`src/rtl/lsu_pkg.sv`:
```
// Shared types and default widths for the LSU memory port.
package lsu_pkg;

    localparam int ADDR_W_DEF     = 32;
    localparam int DATA_W_DEF     = 32;
    localparam int TAG_W_DEF      = 4;
    localparam int RESP_DEPTH_DEF = 4;

    typedef struct packed {
        logic                  is_store;
        logic [ADDR_W_DEF-1:0] addr;
        logic [DATA_W_DEF-1:0] wdata;
        logic [TAG_W_DEF-1:0]  tag;
    } lsu_req_t;

    typedef struct packed {
        logic [DATA_W_DEF-1:0] data;
        logic [TAG_W_DEF-1:0]  tag;
    } lsu_ld_t;

    // Width of a counter that must hold 0..depth inclusive.
    function automatic int cred_w(input int depth);
        return $clog2(depth + 1);
    endfunction

endpackage

```
`src/rtl/lsu_fifo.sv`:
```
// Synchronous show-ahead FIFO: dout_o is the head entry whenever empty_o is low.
module lsu_fifo #(
    parameter int WIDTH = 8,
    parameter int DEPTH = 4
) (
    input  logic             clk,
    input  logic             rst,
    input  logic             push_i,
    input  logic [WIDTH-1:0] din_i,
    input  logic             pop_i,
    output logic [WIDTH-1:0] dout_o,
    output logic             empty_o,
    output logic             full_o
);

    localparam int AW = $clog2(DEPTH);

    logic [WIDTH-1:0] mem_q [DEPTH];
    logic [AW:0]      wptr_q, rptr_q;

    assign empty_o = (wptr_q == rptr_q);
    assign full_o  = (wptr_q[AW] != rptr_q[AW]) && (wptr_q[AW-1:0] == rptr_q[AW-1:0]);
    assign dout_o  = mem_q[rptr_q[AW-1:0]];

    // Pointer update; the extra MSB distinguishes full from empty.
    always_ff @(posedge clk) begin
        if (rst) begin
            wptr_q <= '0;
            rptr_q <= '0;
        end else begin
            if (push_i) wptr_q <= wptr_q + 1'b1;
            if (pop_i)  rptr_q <= rptr_q + 1'b1;
        end
    end

    // Storage write; contents need no reset since pointers gate visibility.
    always_ff @(posedge clk) begin
        if (push_i) mem_q[wptr_q[AW-1:0]] <= din_i;
    end

    a_no_overflow:  assert property (@(posedge clk) disable iff (rst) !(push_i && full_o));
    a_no_underflow: assert property (@(posedge clk) disable iff (rst) !(pop_i && empty_o));

endmodule

```
`src/rtl/lsu_mem_port.sv`:
```
// LSU initiator port to the single-port memory. Credit-limited so every
// issued read has a guaranteed response-buffer slot.
// Optional feature: LSU_PERF_CNT_EN adds stat_loads/stat_stores/stat_stall counters.
module lsu_mem_port
    import lsu_pkg::*;
#(
    parameter int ADDR_W     = ADDR_W_DEF,
    parameter int DATA_W     = DATA_W_DEF,
    parameter int TAG_W      = TAG_W_DEF,
    parameter int RESP_DEPTH = RESP_DEPTH_DEF
) (
    input  logic              clk,
    input  logic              rst,
    input  logic              req_valid,
    output logic              req_ready,
    input  logic              req_is_store,
    input  logic [ADDR_W-1:0] req_addr,
    input  logic [DATA_W-1:0] req_wdata,
    input  logic [TAG_W-1:0]  req_tag,
    output logic              ld_valid,
    input  logic              ld_ready,
    output logic [DATA_W-1:0] ld_data,
    output logic [TAG_W-1:0]  ld_tag,
    output logic              mem_rd_valid,
    output logic [ADDR_W-1:0] mem_rd_addr,
    input  logic              mem_rd_resp,
    input  logic [DATA_W-1:0] mem_rd_data,
    output logic              mem_wr_valid,
    output logic [ADDR_W-1:0] mem_wr_addr,
    output logic [DATA_W-1:0] mem_wr_data,
    output logic              err_spurious
`ifdef LSU_PERF_CNT_EN
    ,
    output logic [31:0]       stat_loads,
    output logic [31:0]       stat_stores,
    output logic [31:0]       stat_stall
`endif
);

    localparam int CW = cred_w(RESP_DEPTH);

    typedef struct packed {
        logic [ADDR_W-1:0] addr;
        logic [DATA_W-1:0] wdata;
        logic [TAG_W-1:0]  tag;
    } cmd_t;

    typedef struct packed {
        logic [DATA_W-1:0] data;
        logic [TAG_W-1:0]  tag;
    } ld_t;

    logic [CW-1:0] credits_q, credits_d;
    cmd_t          cmd_q;
    logic          rd_v_q, wr_v_q, err_q;
    logic          accept, ld_acc, ld_pop, tag_pop;
    logic [TAG_W-1:0] tag_head;
    logic          tag_empty, tag_full, resp_empty, resp_full;
    ld_t           ld_head;

    assign req_ready = (credits_q != '0);
    assign accept    = req_valid && req_ready;
    assign ld_acc    = accept && !req_is_store;
    assign ld_pop    = ld_valid && ld_ready;
    assign tag_pop   = mem_rd_resp && !tag_empty;

    assign mem_rd_valid = rd_v_q;
    assign mem_wr_valid = wr_v_q;
    assign mem_rd_addr  = cmd_q.addr;
    assign mem_wr_addr  = cmd_q.addr;
    assign mem_wr_data  = cmd_q.wdata;
    assign err_spurious = err_q;

    assign ld_valid = !resp_empty;
    assign ld_data  = ld_head.data;
    assign ld_tag   = ld_head.tag;

    // Credits: a load takes a slot on accept, a consumer pop returns it.
    always_comb begin
        credits_d = credits_q;
        if (ld_acc && !ld_pop)      credits_d = credits_q - CW'(1);
        else if (!ld_acc && ld_pop) credits_d = credits_q + CW'(1);
    end

    // Credit register and one-cycle registered memory command.
    always_ff @(posedge clk) begin
        if (rst) begin
            credits_q <= CW'(RESP_DEPTH);
            rd_v_q    <= 1'b0;
            wr_v_q    <= 1'b0;
            cmd_q     <= '0;
        end else begin
            credits_q <= credits_d;
            rd_v_q    <= ld_acc;
            wr_v_q    <= accept && req_is_store;
            if (accept) cmd_q <= '{addr: req_addr, wdata: req_wdata, tag: req_tag};
        end
    end

    // Sticky flag for a read response arriving with nothing outstanding.
    always_ff @(posedge clk) begin
        if (rst)                           err_q <= 1'b0;
        else if (mem_rd_resp && tag_empty) err_q <= 1'b1;
    end

    // Tags of reads issued to memory, consumed in order by responses.
    lsu_fifo #(.WIDTH(TAG_W), .DEPTH(RESP_DEPTH)) u_tag_fifo (
        .clk     (clk),
        .rst     (rst),
        .push_i  (rd_v_q),
        .din_i   (cmd_q.tag),
        .pop_i   (tag_pop),
        .dout_o  (tag_head),
        .empty_o (tag_empty),
        .full_o  (tag_full)
    );

    // Returned load data waiting for the consumer.
    lsu_fifo #(.WIDTH($bits(ld_t)), .DEPTH(RESP_DEPTH)) u_resp_fifo (
        .clk     (clk),
        .rst     (rst),
        .push_i  (tag_pop),
        .din_i   ({mem_rd_data, tag_head}),
        .pop_i   (ld_pop),
        .dout_o  (ld_head),
        .empty_o (resp_empty),
        .full_o  (resp_full)
    );

`ifdef LSU_PERF_CNT_EN
    logic [31:0] st_ld_q, st_st_q, st_stall_q;
    assign stat_loads  = st_ld_q;
    assign stat_stores = st_st_q;
    assign stat_stall  = st_stall_q;

    // Event counters; wrap naturally at 2^32.
    always_ff @(posedge clk) begin
        if (rst) begin
            st_ld_q    <= '0;
            st_st_q    <= '0;
            st_stall_q <= '0;
        end else begin
            if (ld_acc)                   st_ld_q    <= st_ld_q + 32'd1;
            if (accept && req_is_store)   st_st_q    <= st_st_q + 32'd1;
            if (req_valid && !req_ready)  st_stall_q <= st_stall_q + 32'd1;
        end
    end
`endif

    a_cred_max:   assert property (@(posedge clk) disable iff (rst) credits_q <= CW'(RESP_DEPTH));
    a_cred_under: assert property (@(posedge clk) disable iff (rst) !(ld_acc && credits_q == '0));
    a_cred_over:  assert property (@(posedge clk) disable iff (rst)
                                   !(ld_pop && !ld_acc && credits_q == CW'(RESP_DEPTH)));
    a_tag_room:   assert property (@(posedge clk) disable iff (rst) !(rd_v_q && tag_full && !tag_pop));
    a_resp_room:  assert property (@(posedge clk) disable iff (rst) !(tag_pop && resp_full && !ld_pop));
    a_one_cmd:    assert property (@(posedge clk) disable iff (rst) !(rd_v_q && wr_v_q));

endmodule

```
`config.mk`:
```
export PLATFORM = asap7
export DESIGN_NAME = lsu_mem_port
export DESIGN_NICKNAME = d
export VERILOG_FILES = /design/src/rtl/lsu_pkg.sv /design/src/rtl/lsu_fifo.sv /design/src/rtl/lsu_mem_port.sv
export SDC_FILE = /design/constraint.sdc
export NUM_CORES = 1
export LEC_CHECK = 0
export ABC_AREA = 1
export BUFFER_PORTS_ARGS = -buffer_cell BUFx3_ASAP7_75t_R
export CAP_MARGIN = 20
export CORE_ASPECT_RATIO = 0.5
export CORE_MARGIN = 0.5
export CORE_UTILIZATION = 28
export CORNER = BC
export DETAILED_ROUTE_END_ITERATION = 12
export HOLD_SLACK_MARGIN = 3.0
export PLACE_DENSITY_LB_ADDON = 0.2
export SKIP_LAST_GASP = 1
export SLEW_MARGIN = 20
export SYNTH_ARGS = -nofsm -noshare
export SYNTH_HDL_FRONTEND = slang
export SYNTH_SLANG_ARGS = --single-unit
```
`constraint.sdc`:
```
# times in ps, capacitances in fF
create_clock -name clk -period 205 [get_ports clk]
set_clock_uncertainty 5 [all_clocks]
set_input_delay 10.25 -clock clk [delete_from_list [all_inputs] [get_ports clk]]
set_output_delay 10.25 -clock clk [all_outputs]
set_load 10 [all_outputs]
```
`asap7_excerpts/config.mk`:
```
# From asap7/config.mk (excerpt)
# The design's config.mk overrides what is set with ?=.
export DONT_USE_CELLS          = *x1p*_ASAP7* *xp*_ASAP7*
export DONT_USE_CELLS          += SDF* ICG*
export MIN_ROUTING_LAYER       ?= M2
export MIN_CLK_ROUTING_LAYER   ?= M4
export MAX_ROUTING_LAYER       ?= M7
```
`asap7_excerpts/tech.lef`:
```
# From asap7/lef/asap7_tech_1x_201209.lef (excerpt)
LAYER M2
  TYPE ROUTING ;
  DIRECTION HORIZONTAL ;
  WIDTH 0.018 ;
  PITCH 0.045 0.036 ;
END M2
LAYER M3
  TYPE ROUTING ;
  DIRECTION VERTICAL ;
  PITCH 0.036 ;
  WIDTH 0.018 ;
END M3
LAYER M4
  TYPE ROUTING ;
  DIRECTION HORIZONTAL ;
  PITCH 0.048 ;
  WIDTH 0.024 ;
END M4
LAYER M5
  TYPE ROUTING ;
  DIRECTION VERTICAL ;
  PITCH 0.048 ;
  WIDTH 0.024 ;
END M5
LAYER M6
  TYPE ROUTING ;
  DIRECTION HORIZONTAL ;
  PITCH 0.064 ;
  WIDTH 0.032 ;
END M6
LAYER M7
  TYPE ROUTING ;
  DIRECTION VERTICAL ;
  PITCH 0.064 ;
  WIDTH 0.032 ;
  TYPE ROUTING ;
  DIRECTION VERTICAL ;
END M7
# From asap7/lef/asap7sc7p5t_28_R_1x_220121a.lef (excerpt)
SITE asap7sc7p5t
  CLASS CORE ;
  SIZE 0.054 BY 0.270 ;
END asap7sc7p5t
```
`asap7_excerpts/setRC.tcl`:
```
# From asap7/setRC.tcl (excerpt)
# kohm/um and fF/um, for estimates until the routed wires are extracted.
set_layer_rc -layer M2 -resistance 4.62311E-02 -capacitance 1.84542E-01
set_layer_rc -layer M3 -resistance 3.63251E-02 -capacitance 1.53955E-01
set_layer_rc -layer M4 -resistance 2.03083E-02 -capacitance 1.89434E-01
set_layer_rc -layer M5 -resistance 1.93005E-02 -capacitance 1.71593E-01
set_layer_rc -layer M6 -resistance 1.18619E-02 -capacitance 1.76146E-01
set_layer_rc -layer M7 -resistance 1.25311E-02 -capacitance 1.47030E-01
set_wire_rc -signal -resistance 3.23151E-02 -capacitance 1.73323E-01
set_wire_rc -clock -resistance 5.13971E-02 -capacitance 1.44549E-01
```
`asap7_excerpts/cells.lib`:
```
/* Parts of the Liberty data used for synthesis and timing (excerpt, values as in the source). It
   holds, for a selection of cell families, the type with the most instances after synthesis of run
   1. It also covers part of the worst setup path after synthesis of run 1. Some of that path's arcs
   have their delay table, with only the index points near the path's slews and loads. Where several
   tables fit an arc's edges, the slowest sets its delay; tables that set no delay on this path are
   left out. The other tables are samples, cut to their first index points. All files have the units
   and conditions of the first. Everything else is left out. */
/* asap7/lib/NLDM/asap7sc7p5t_AO_RVT_FF_nldm_211120.lib.gz */
library (asap7sc7p5t_AO_RVT_FF_nldm_211120) {
  delay_model : table_lookup;
  capacitive_load_unit (1,ff);
  leakage_power_unit : "1pW";
  time_unit : "1ps";
  voltage_unit : "1V";
  input_threshold_pct_fall : 50;
  input_threshold_pct_rise : 50;
  nom_temperature : 0;
  nom_voltage : 0.77;
  output_threshold_pct_fall : 50;
  output_threshold_pct_rise : 50;
  slew_lower_threshold_pct_fall : 10;
  slew_lower_threshold_pct_rise : 10;
  slew_upper_threshold_pct_fall : 90;
  slew_upper_threshold_pct_rise : 90;
  operating_conditions (PVT_0P77V_0C) {
    process : 1;
    temperature : 0;
    voltage : 0.77;
  }
  cell (AO21x1_ASAP7_75t_R) {
    area : 0.08748;
    leakage_power () {
      value : 82.0151;
    }
    pin (Y) {
      direction : output;
      function : "(A1 * A2) + (B)";
    }
    pin (A1) {
      direction : input;
      capacitance : 0.620008;
    }
    pin (A2) {
      direction : input;
      capacitance : 0.634173;
    }
    pin (B) {
      direction : input;
      capacitance : 0.634463;
    }
  }
}
/* asap7/lib/NLDM/asap7sc7p5t_INVBUF_RVT_FF_nldm_220122.lib.gz */
library (asap7sc7p5t_INVBUF_RVT_FF_nldm_211120) {
  lu_table_template (delay_template_7x7_x1) {
    variable_1 : input_net_transition;
    variable_2 : total_output_net_capacitance;
  }
  cell (BUFx2_ASAP7_75t_R) {
    area : 0.0729;
    leakage_power () {
      value : 86.9786;
    }
    pin (Y) {
      direction : output;
      function : "A";
      timing () {
        related_pin : "A";
        timing_sense : positive_unate;
        timing_type : combinational;
        cell_rise (delay_template_7x7_x1) {
          index_1 ("20, 40");
          index_2 ("5.76, 11.52, 23.04");
          values ( \
            "23.4934, 31.2509, 46.5124", \
            "27.2907, 35.1222, 50.3904" \
          );
        }
      }
    }
    pin (A) {
      direction : input;
      capacitance : 0.577042;
    }
  }
  cell (INVx1_ASAP7_75t_R) {
    area : 0.04374;
    leakage_power () {
      value : 32.6162;
    }
    pin (Y) {
      direction : output;
      function : "!A";
    }
    pin (A) {
      direction : input;
      capacitance : 0.683716;
    }
  }
}
/* asap7/lib/NLDM/asap7sc7p5t_OA_RVT_FF_nldm_211120.lib.gz */
library (asap7sc7p5t_OA_RVT_FF_nldm_211120) {
  lu_table_template (delay_template_7x7_x1) {
    variable_1 : input_net_transition;
    variable_2 : total_output_net_capacitance;
  }
  power_lut_template (power_template_7x7_x1) {
    variable_1 : input_transition_time;
    variable_2 : total_output_net_capacitance;
  }
  cell (OA21x2_ASAP7_75t_R) {
    area : 0.10206;
    leakage_power () {
      value : 118.393;
    }
    pin (Y) {
      direction : output;
      function : "(A1 * B) + (A2 * B)";
      timing () {
        related_pin : "A2";
        timing_sense : positive_unate;
        timing_type : combinational;
        cell_rise (delay_template_7x7_x1) {
          index_1 ("10, 20, 40");
          index_2 ("1.44, 2.88, 5.76");
          values ( \
            "16.5926, 19.1316, 23.4977", \
            "19.3188, 21.8512, 26.2193", \
            "23.0486, 25.6471, 30.0836" \
          );
        }
      }
      internal_power () {
        related_pin : "B";
        when : "(!A1 * A2)";
        rise_power (power_template_7x7_x1) {
          index_1 ("5, 10");
          index_2 ("1.44, 2.88, 5.76");
          values ( \
            "0.2211, 0.231332, 0.242734", \
            "0.215092, 0.224645, 0.236653" \
          );
        }
      }
    }
    pin (A1) {
      direction : input;
      capacitance : 0.618357;
    }
    pin (A2) {
      direction : input;
      capacitance : 0.64849;
    }
    pin (B) {
      direction : input;
      capacitance : 0.636321;
    }
  }
}
/* asap7/lib/NLDM/asap7sc7p5t_SIMPLE_RVT_FF_nldm_211120.lib.gz */
library (asap7sc7p5t_SIMPLE_RVT_FF_nldm_250407) {
  lu_table_template (delay_template_7x7) {
    variable_1 : input_net_transition;
    variable_2 : total_output_net_capacitance;
  }
  cell (AND3x4_ASAP7_75t_R) {
    area : 0.20412;
    pin (Y) {
      direction : output;
      function : "(A * B * C)";
      timing () {
        related_pin : "B";
        timing_sense : positive_unate;
        timing_type : combinational;
        cell_rise (delay_template_7x7) {
          index_1 ("10, 20, 40");
          index_2 ("2.88, 5.76");
          values ( \
            "21.4105, 24.361", \
            "23.5079, 26.4497", \
            "26.7587, 29.7602" \
          );
        }
      }
    }
    pin (A) {
      direction : input;
      capacitance : 1.08526;
    }
    pin (B) {
      direction : input;
      capacitance : 1.04071;
    }
    pin (C) {
      direction : input;
      capacitance : 1.07619;
    }
  }
  cell (NAND2x2_ASAP7_75t_R) {
    area : 0.1458;
    pin (Y) {
      direction : output;
      function : "(!A) + (!B)";
      timing () {
        related_pin : "B";
        timing_sense : negative_unate;
        timing_type : combinational;
        cell_rise (delay_template_7x7) {
          index_1 ("5, 10, 20");
          index_2 ("2.88, 5.76");
          values ( \
            "8.44249, 12.4331", \
            "10.0419, 14.0515", \
            "12.9648, 17.418" \
          );
        }
      }
    }
    pin (A) {
      direction : input;
      capacitance : 2.09909;
    }
    pin (B) {
      direction : input;
      capacitance : 2.22176;
    }
  }
  cell (XNOR2x1_ASAP7_75t_R) {
    area : 0.17496;
    pin (Y) {
      direction : output;
      function : "(A * B) + (!A * !B)";
      timing () {
        related_pin : "A";
        timing_sense : positive_unate;
        timing_type : combinational;
        when : "B";
        cell_rise (delay_template_7x7) {
          index_1 ("20, 40, 80");
          index_2 ("0.72, 1.44, 2.88");
          values ( \
            "18.3108, 19.7479, 22.2074", \
            "22.0157, 23.4673, 25.9802", \
            "27.0161, 28.5435, 31.0956" \
          );
        }
      }
    }
    pin (A) {
      direction : input;
      capacitance : 1.68122;
    }
    pin (B) {
      direction : input;
      capacitance : 1.69924;
    }
  }
}
/* asap7/lib/NLDM/asap7sc7p5t_SEQ_RVT_FF_nldm_220123.lib */
library (asap7sc7p5t_SEQ_RVT_FF_nldm_220123) {
  power_lut_template (passive_power_template_7x1) {
    variable_1 : input_transition_time;
  }
  cell (DFFHQNx1_ASAP7_75t_R) {
    area : 0.2916;
    leakage_power () {
      value : 150.698;
    }
    pin (QN) {
      direction : output;
      function : "IQN";
    }
    pin (CLK) {
      direction : input;
      capacitance : 0.52201;
      internal_power () {
        when : "(!D * !QN)";
        fall_power (passive_power_template_7x1) {
          index_1 ("5, 10");
          values ( \
            "0.729938, 0.724046" \
          );
        }
      }
    }
    pin (D) {
      direction : input;
      capacitance : 0.62135;
    }
    ff (IQN,IQNN) {
      clocked_on : "CLK";
      next_state : "!D";
    }
  }
}
```
# Use of the excerpt's cells after synthesis of run 1
# synth_cells_by_type
cell	n	total_area_um2
DFFHQNx1	250	72.900
INVx1	232	10.148
AO21x1	183	16.009
OA21x2	170	17.350
BUFx2	148	10.789
NAND2x2	49	7.144
XNOR2x1	3	0.525
AND3x4	1	0.204
types not in the excerpt (18)	360	38.462
all cells	1396	173.531

# Slew, load and delay along the worst setup path after synthesis of run 1
# No wires, ideal clock.
# synth_launch
kind	register to register
launch_clock_arrival_ps	0.0
# synth_arcs
cell	pins	edges	in_slew_ps	fanout	load_fF	cell_delay_ps	t_out_ps
DFFHQNx1	CLK -> QN	rise -> rise	0.0	5	5.03	47.8	47.8
XNOR2x1	A -> Y	rise -> rise	37.9	1	1.04	22.3	70.0
AND3x4	B -> Y	rise -> rise	19.1	6	5.47	26.0	96.0
NOR2x2	B -> Y	rise -> fall	14.5	3	3.90	11.6	107.6
NAND2x2	B -> Y	fall -> rise	18.4	8	5.59	16.6	124.2
BUFx2	A -> Y	rise -> rise	26.6	10	8.25	28.1	152.3
OA21x2	A2 -> Y	rise -> rise	27.5	1	0.62	19.3	171.6
# synth_path_end
arrival_ps	171.6
required_ps	184.9
slack_ps	13.3

==> results of run 1 <==
==> power breakdown <==
part / switching (mW) / internal (mW) / leakage (nW)
Clock: 0.669 / 0.702 / 5.16
Combinational: 2.08 / 1.65 / 111
Sequential: 0.219 / 2.57 / 38.3
Total: 2.97 / 4.92 / 154
==> stage by stage <==
step | setup WS [ps] | hold WS, ps | instances | cell area, µm²
floorplan | 13.3 | 5.26 | 1396 | 174
global placement | 4.18 | 18.8 | 1677 | 190
detailed placement | 2.88 | 19.2 | 1677 | 190
CTS | -35.3 | -40.7 | 2059 | 225
global route | -42.9 | 3.31 | 2177 | 235
finish | -33.0 | 5.69 | 2177 | 235
==> synthesized netlist by cell type, types with 10 or more instances <==
cell type / n
OA21x2: 170
NAND2x2: 49
BUFx12f: 12
DFFHQNx1: 250
AOI21x1: 10
BUFx2: 148
INVx1: 232
OAI21x1: 111
AO21x1: 183
NAND2x1: 139
AND3x1: 16
NOR2x1: 29
==> per-layer routing <==
metal  track usage  up-vias  wire (µm)  part of all wire
M5          0.0140        0        127             0.033
M3           0.136      468       1800              0.47
M7               0        -          0                 0
M4          0.0226      174        223             0.058
M1               -     5499          -                 -
M2           0.156     6835       1680              0.44
M6               0        0          0                 0
==> layout make-up <==
cell class,instances,area [µm²],share of cell area
multi-input cells,737,74.8,0.319
flip-flops and latches,250,72.9,0.311
repair buffers,769,66.5,0.283
inverters,233,10.4,0.0442
clock buffers,23,5.29,0.0225
well taps,163,4.75,0.0202
clock inverters,1,0.102,0.000435
repair inverters,1,0.0729,0.000310
==> worst max-delay path: stages, from the launching register on <==
cell      delay (ps)
DFFHQNx2          42
BUFx6f            19
INVx8              9
BUFx12f           18
AO21x1            20
AO21x1            17
NAND2x1           10
BUFx6f            17
==> cell families after synthesis <==
family,Yosys count,share of synthesized area
buf+inv,409,0.150
simple gates,252,0.146
xor+xnor,11,0.0105
flops,250,0.420
compound gates,474,0.274
==> flip-flops by register name (all words and copies together), names as in the netlist, named ones only <==
register / flops
err_spurious: 1
mem_rd_valid: 1
cmd_q: 4
u_tag_fifo.rptr_q: 3
mem_wr_data: 32
credits_q: 3
u_tag_fifo.mem_q: 16
u_tag_fifo.wptr_q: 3
u_resp_fifo.mem_q: 144
mem_wr_valid: 1
u_resp_fifo.rptr_q: 3
mem_rd_addr: 32
u_resp_fifo.wptr_q: 3
==> worst max path at each step <==
stage	to	slack [ps]	cells after the start
floorplan	u_resp_fifo.mem_q[3][29]	13	6
global placement	u_resp_fifo.mem_q[0][27]	4	6
detailed placement	u_resp_fifo.mem_q[0][26]	3	6
CTS	ld_data[17]	-35	7
global route	ld_data[17]	-43	7
finish	ld_data[16]	-33	7
==> cell usage in the layout (no fill, tap or decap), types with 4 or more instances in the layout <==
master,n
BUFx2,454
XOR2x2,4
OA21x2,170
AOI21x1,10
DFFHQNx1,248
BUFx3,240
NAND2x2,50
BUFx12f,9
BUFx4f,7
AO21x1,183
BUFx16f,13
INVx1,228
OAI21x1,111
NAND2x1,138
AND2x2,9
AND3x1,16
BUFx6f,60
NOR2x1,28
==> repair_timing <==
| action | in CTS | in global routing |
|---|---|---|
| setup buffers | 9 | 8 |
| gates cloned | 6 | 3 |
| resized for setup | 104 | 18 |
| hold buffers | 344 | 107 |
| endpoints found under the setup margin | 37 | 76 |
| pin swaps | 2 | 13 |
| endpoints found under the hold margin | 218 | 37 |
==> metrics, run 1 <==
run status finished, violations left; violated checks setup timing; Syn Std Cell Area 174 µm²; 1st-iter DRT viols 178; share of cells above drive strength 1 0.518; Rel. slew slack 0.829; net count after synthesis 1502; TritonCTS buffer count 14; CTS tree built; vias in the first global route 12173; GPL Wtd Cong 0.535; first-pass GRT wire length 5870 µm; Fmax 4200 MHz; nets 2112; arrival time at the worst endpoint 223 ps; core area 617 µm²; setup slack, reg-to-reg 3 ps; YS warnings 1; largest net degree at the start of global routing 48; Root Buffer BUFx8; Netlist cell types 26; RSZ-0062 raised after global routing yes; Yosys reg bits 250; Fillers 3067; worst r2r src u_tag_fifo.rptr_q[1]; Antenna diodes 0; gr usage total 0.0677; initial core utilization 0.281; DRC violation count after routing 0; Clock Latency Late Sink 65 ps; leakage power total 154 nW; clk slew on worst S/H paths 14 ps; Max-cap violations 0; R2R depth 6; Synth Flop Type DFFHQNx1; worst setup margin -33.0 ps; Die Y 18.6 µm; sequential-to-total area share from yosys stat 0.420; Worst setup EP type primary output; Hold Crit Class input port to register; syn_area_per_cell 0.124 µm²; hold path depth 6; Worst Hold End mem_rd_valid; number of I/O pins 243; final hold viol count 0; vias per cell 5.96; Pre-Repair DR Iteration Count 3; Final Slew Violations 0; pwr/cell area 33600 mW/mm²; hold wc startpoint req_valid; peak supply drop 8.85 mV; area grow syn2layout 35.3%; Overflow after GRT 0; Detailed Route WL 3840 µm; post-synth top area share 0.420; Yosys top cell by area DFFHQNx1; clock sinks 250; Final Cycle Share 1.16; routed vias 12976; clk buf depth 3; ys async rst share 0; FF-to-FF End u_resp_fifo.mem_q[1][12]; CP Class register to primary output; worst-margin pin slew 54.8 ps; final setup fails 36; Post-DP HPWL 2380 µm; gate count of the mapped netlist 1396; startpoint types register; FP Rows 65; Detail Route Antenna Nets 0; Pwr Total 7.89 mW; PortBufs 242; Die Wd 36.2 µm; Period minus WS final 238 ps; Setup TNS -1074 ps; H-tree depth 1; CP required 190 ps; Crit Path Max Fanout 23; ranking of synthesized cells by area DFFHQNx1, OA21x2, AO21x1; final core utilization 0.381; die area 674 µm²; DR WL/cell 1.76 µm
(Power assumes the default switching activity.)
==> inputs of run 2 (changes only) <==
ABC_AREA = default   (was 1)
CELL_PAD_IN_SITES_DETAIL_PLACEMENT = 1   (was default)
CELL_PAD_IN_SITES_GLOBAL_PLACEMENT = 2   (was default)
==> metrics, run 2 <==
run status finished, violations left; violated checks setup timing; final core utilization 0.385 (+0.00488); final design instance area without fill 226 µm² (-3.8%); startpoint types register; DRC violation count after routing 0 (unchanged); Synth Flop Type DFFHQNx1; worst r2r src u_tag_fifo.rptr_q[0]; Cell Int Power 5.05 mW (+2.6%); max reg flops 144 (unchanged); final setup fails 36 (unchanged); Yosys reg bits 250 (unchanged); commonest non-fill, non-tap cell in the layout BUFx2; RSZ-0062 raised after global routing yes; Final Slew Violations 0 (unchanged); TritonCTS buffer count 15 (+1); core area 586 µm² (-5.0%); FP Rows 63 (-3.1%); vias in the first global route 13189 (+8.3%); hold wc startpoint ld_ready; Clock power frac 0.173 (about the same); ranking of synthesized cells by area DFFHQNx1, AO21x1, OA211x2; area grow syn2layout 35.6%; Root Buffer BUFx8; Pre-Repair DR Iteration Count 3 (unchanged); Detail Route Antenna Nets 0 (unchanged); M3 Use GR 0.161 (+0.0252); syn_area_per_cell 0.125 µm² (+0.26%); Antenna diodes 0 (unchanged); gr usage total 0.0735 (+0.00581); Final Cycle Share 1.23 (+0.0652); Worst setup EP type primary output; share of cells above drive strength 1 0.542 (+0.0233); arrival time at the worst endpoint 236 ps (+13 ps); nets 2032 (-3.8%); Max-cap violations 0 (unchanged); YS warnings 1 (unchanged); Sw Share 0.367 (-0.00950); commonest non-fill, non-tap cells in the layout BUFx2, BUFx3, DFFHQNx1; Post-DP HPWL 2560 µm (+7.6%); PortBufs 242 (unchanged); initial core utilization 0.284 (+0.00307); Syn Std Cell Area 167 µm² (-4.0%); Crit Path Max Fanout 40 (+74%); 1st-iter DRT viols 207 (+16%); Detailed Route WL 4190 µm (+9.3%); Rel. slew slack 0.665 (-0.164); sequential-to-total area share from yosys stat 0.437 (+0.0174); clk slew on worst S/H paths 13 ps (about the same); Post-Place Worst Slack 1.32 ps (-1.56 ps); DR WL/cell 2.01 µm (+14%); pwr/cell area 35300 mW/mm² (+5.0%); routed vias 13153 (+1.4%); clk buf depth 3 (unchanged); Die Y 18.3 µm (-1.9%); Pwr Total 7.97 mW (+1.0%); Hold Crit Class input port to register; Overflow after GRT 0 (unchanged); commonest cells in the netlist DFFHQNx1, AO21x1, INVx1, BUFx2, OA211x2; grt M2 use 0.156 (about the same); GPL Wtd Cong 0.525 (-1.8%); Netlist cell types 27 (+3.8%); Period minus WS final 251 ps (+13.4 ps); Yosys top cell by area DFFHQNx1; final hold viol count 0 (unchanged); Setup TNS -1534 ps (-460 ps); number of I/O pins 243 (unchanged); vias per cell 6.29 (+5.5%); H-tree depth 1 (unchanged); clock sinks 250 (unchanged); gate count of the mapped netlist 1337 (-4.2%); largest net degree at the start of global routing 68 (+42%); Fmax 3980 MHz (-5.3%); CTS tree built; Non-Filler Instances 2091 (-4.0%); worst setup margin -46.4 ps (-13.4 ps); CP Class register to primary output; die area 648 µm² (-3.8%); M4 GRT Util 0.0174 (-0.00514); worst-margin pin slew 107 ps (+52.3 ps); Comb power frac 0.452 (-0.021); Sw Pwr 2.92 mW (-1.5%); peak supply drop 12.5 mV (+42%); Placed Instance Area 183 µm² (-3.7%); power share of the sequential group 0.375 (+0.022); post-synth top area share 0.437 (+0.0174); first-pass GRT wire length 6320 µm (+7.6%); most frequent cell after synthesis DFFHQNx1; CP required 190 ps (about the same); Die Wd 35.5 µm (-2.0%); hold slack 5.33 ps (-0.359 ps); ys async rst share 0 (unchanged); Clock Latency Late Sink 63 ps (-2 ps); net count after synthesis 1443 (-3.9%); placed cell count 1602 (-4.5%); GRT busiest layer M3; leakage power total 149 nW (-3.3%)
[run 2: power by group through the flow]
stage | combinational [mW] | clock (mW) | sequential [mW]
detailed placement | 3.22 | 0 | 3.05
global placement | 3.21 | 0 | 3.05
CTS | 3.52 | 1.41 | 2.99
floorplan | 2.66 | 0 | 3.01
finish | 3.61 | 1.38 | 2.99
global route | 3.74 | 1.46 | 3.01
[run 2: cells by family after synthesis]
| kind of cell | Yosys count | synth area share |
|---|---|---|
| xor gates and xnor gates | 18 | 0.0175 |
| buffers and inverters | 357 | 0.137 |
| and+or+nand+nor | 293 | 0.158 |
| AOI/OAI and AO/OA | 419 | 0.250 |
| DFF | 250 | 0.437 |
[run 2: cell type report]
cell class	count	area (µm²)
clock buffers	22	5.13
clock inverters	2	0.481
fillers	3658	360
inverters	171	7.48
multi-input cells	731	71.4
flip-flops and latches	250	73.0
well taps	158	4.61
repair buffers	757	63.8
[run 2: routing by layer]
layer | wire (µm) | share of wire | vias to the layer above
M1 | - | - | 5401
M2 | 1680 | 0.40 | 7038
M3 | 2160 | 0.51 | 488
M4 | 199 | 0.047 | 226
M5 | 160 | 0.038 | 0
M6 | 0 | 0 | 0
M7 | 0 | 0 | -
[run 2: worst paths after layout]
kind | to | slack [ps] | depth (start not counted)
hold / removal | register | 5 | 5
setup reg to reg | u_resp_fifo.mem_q[2][23] | 0.2 | 7
hold reg to reg | u_tag_fifo.mem_q[1][2] | 32 | 1
setup / recovery | ld_data[13] | -46 | 4
[run 2: what timing repair did]
action	4_1_cts	5_1_grt
hold buffers	329	117
resized for setup	50	38
hold endpoints to repair	210	81
gates cloned	2	7
pin swaps	1	5
endpoints found under the setup margin	38	86
setup buffers	4	6
[run 2: critical path, stage by stage, from the launching register on]
cell      delay [ps]
DFFHQNx3          58
BUFx10            28
OA211x2           34
AO21x1            16
BUFx3             21
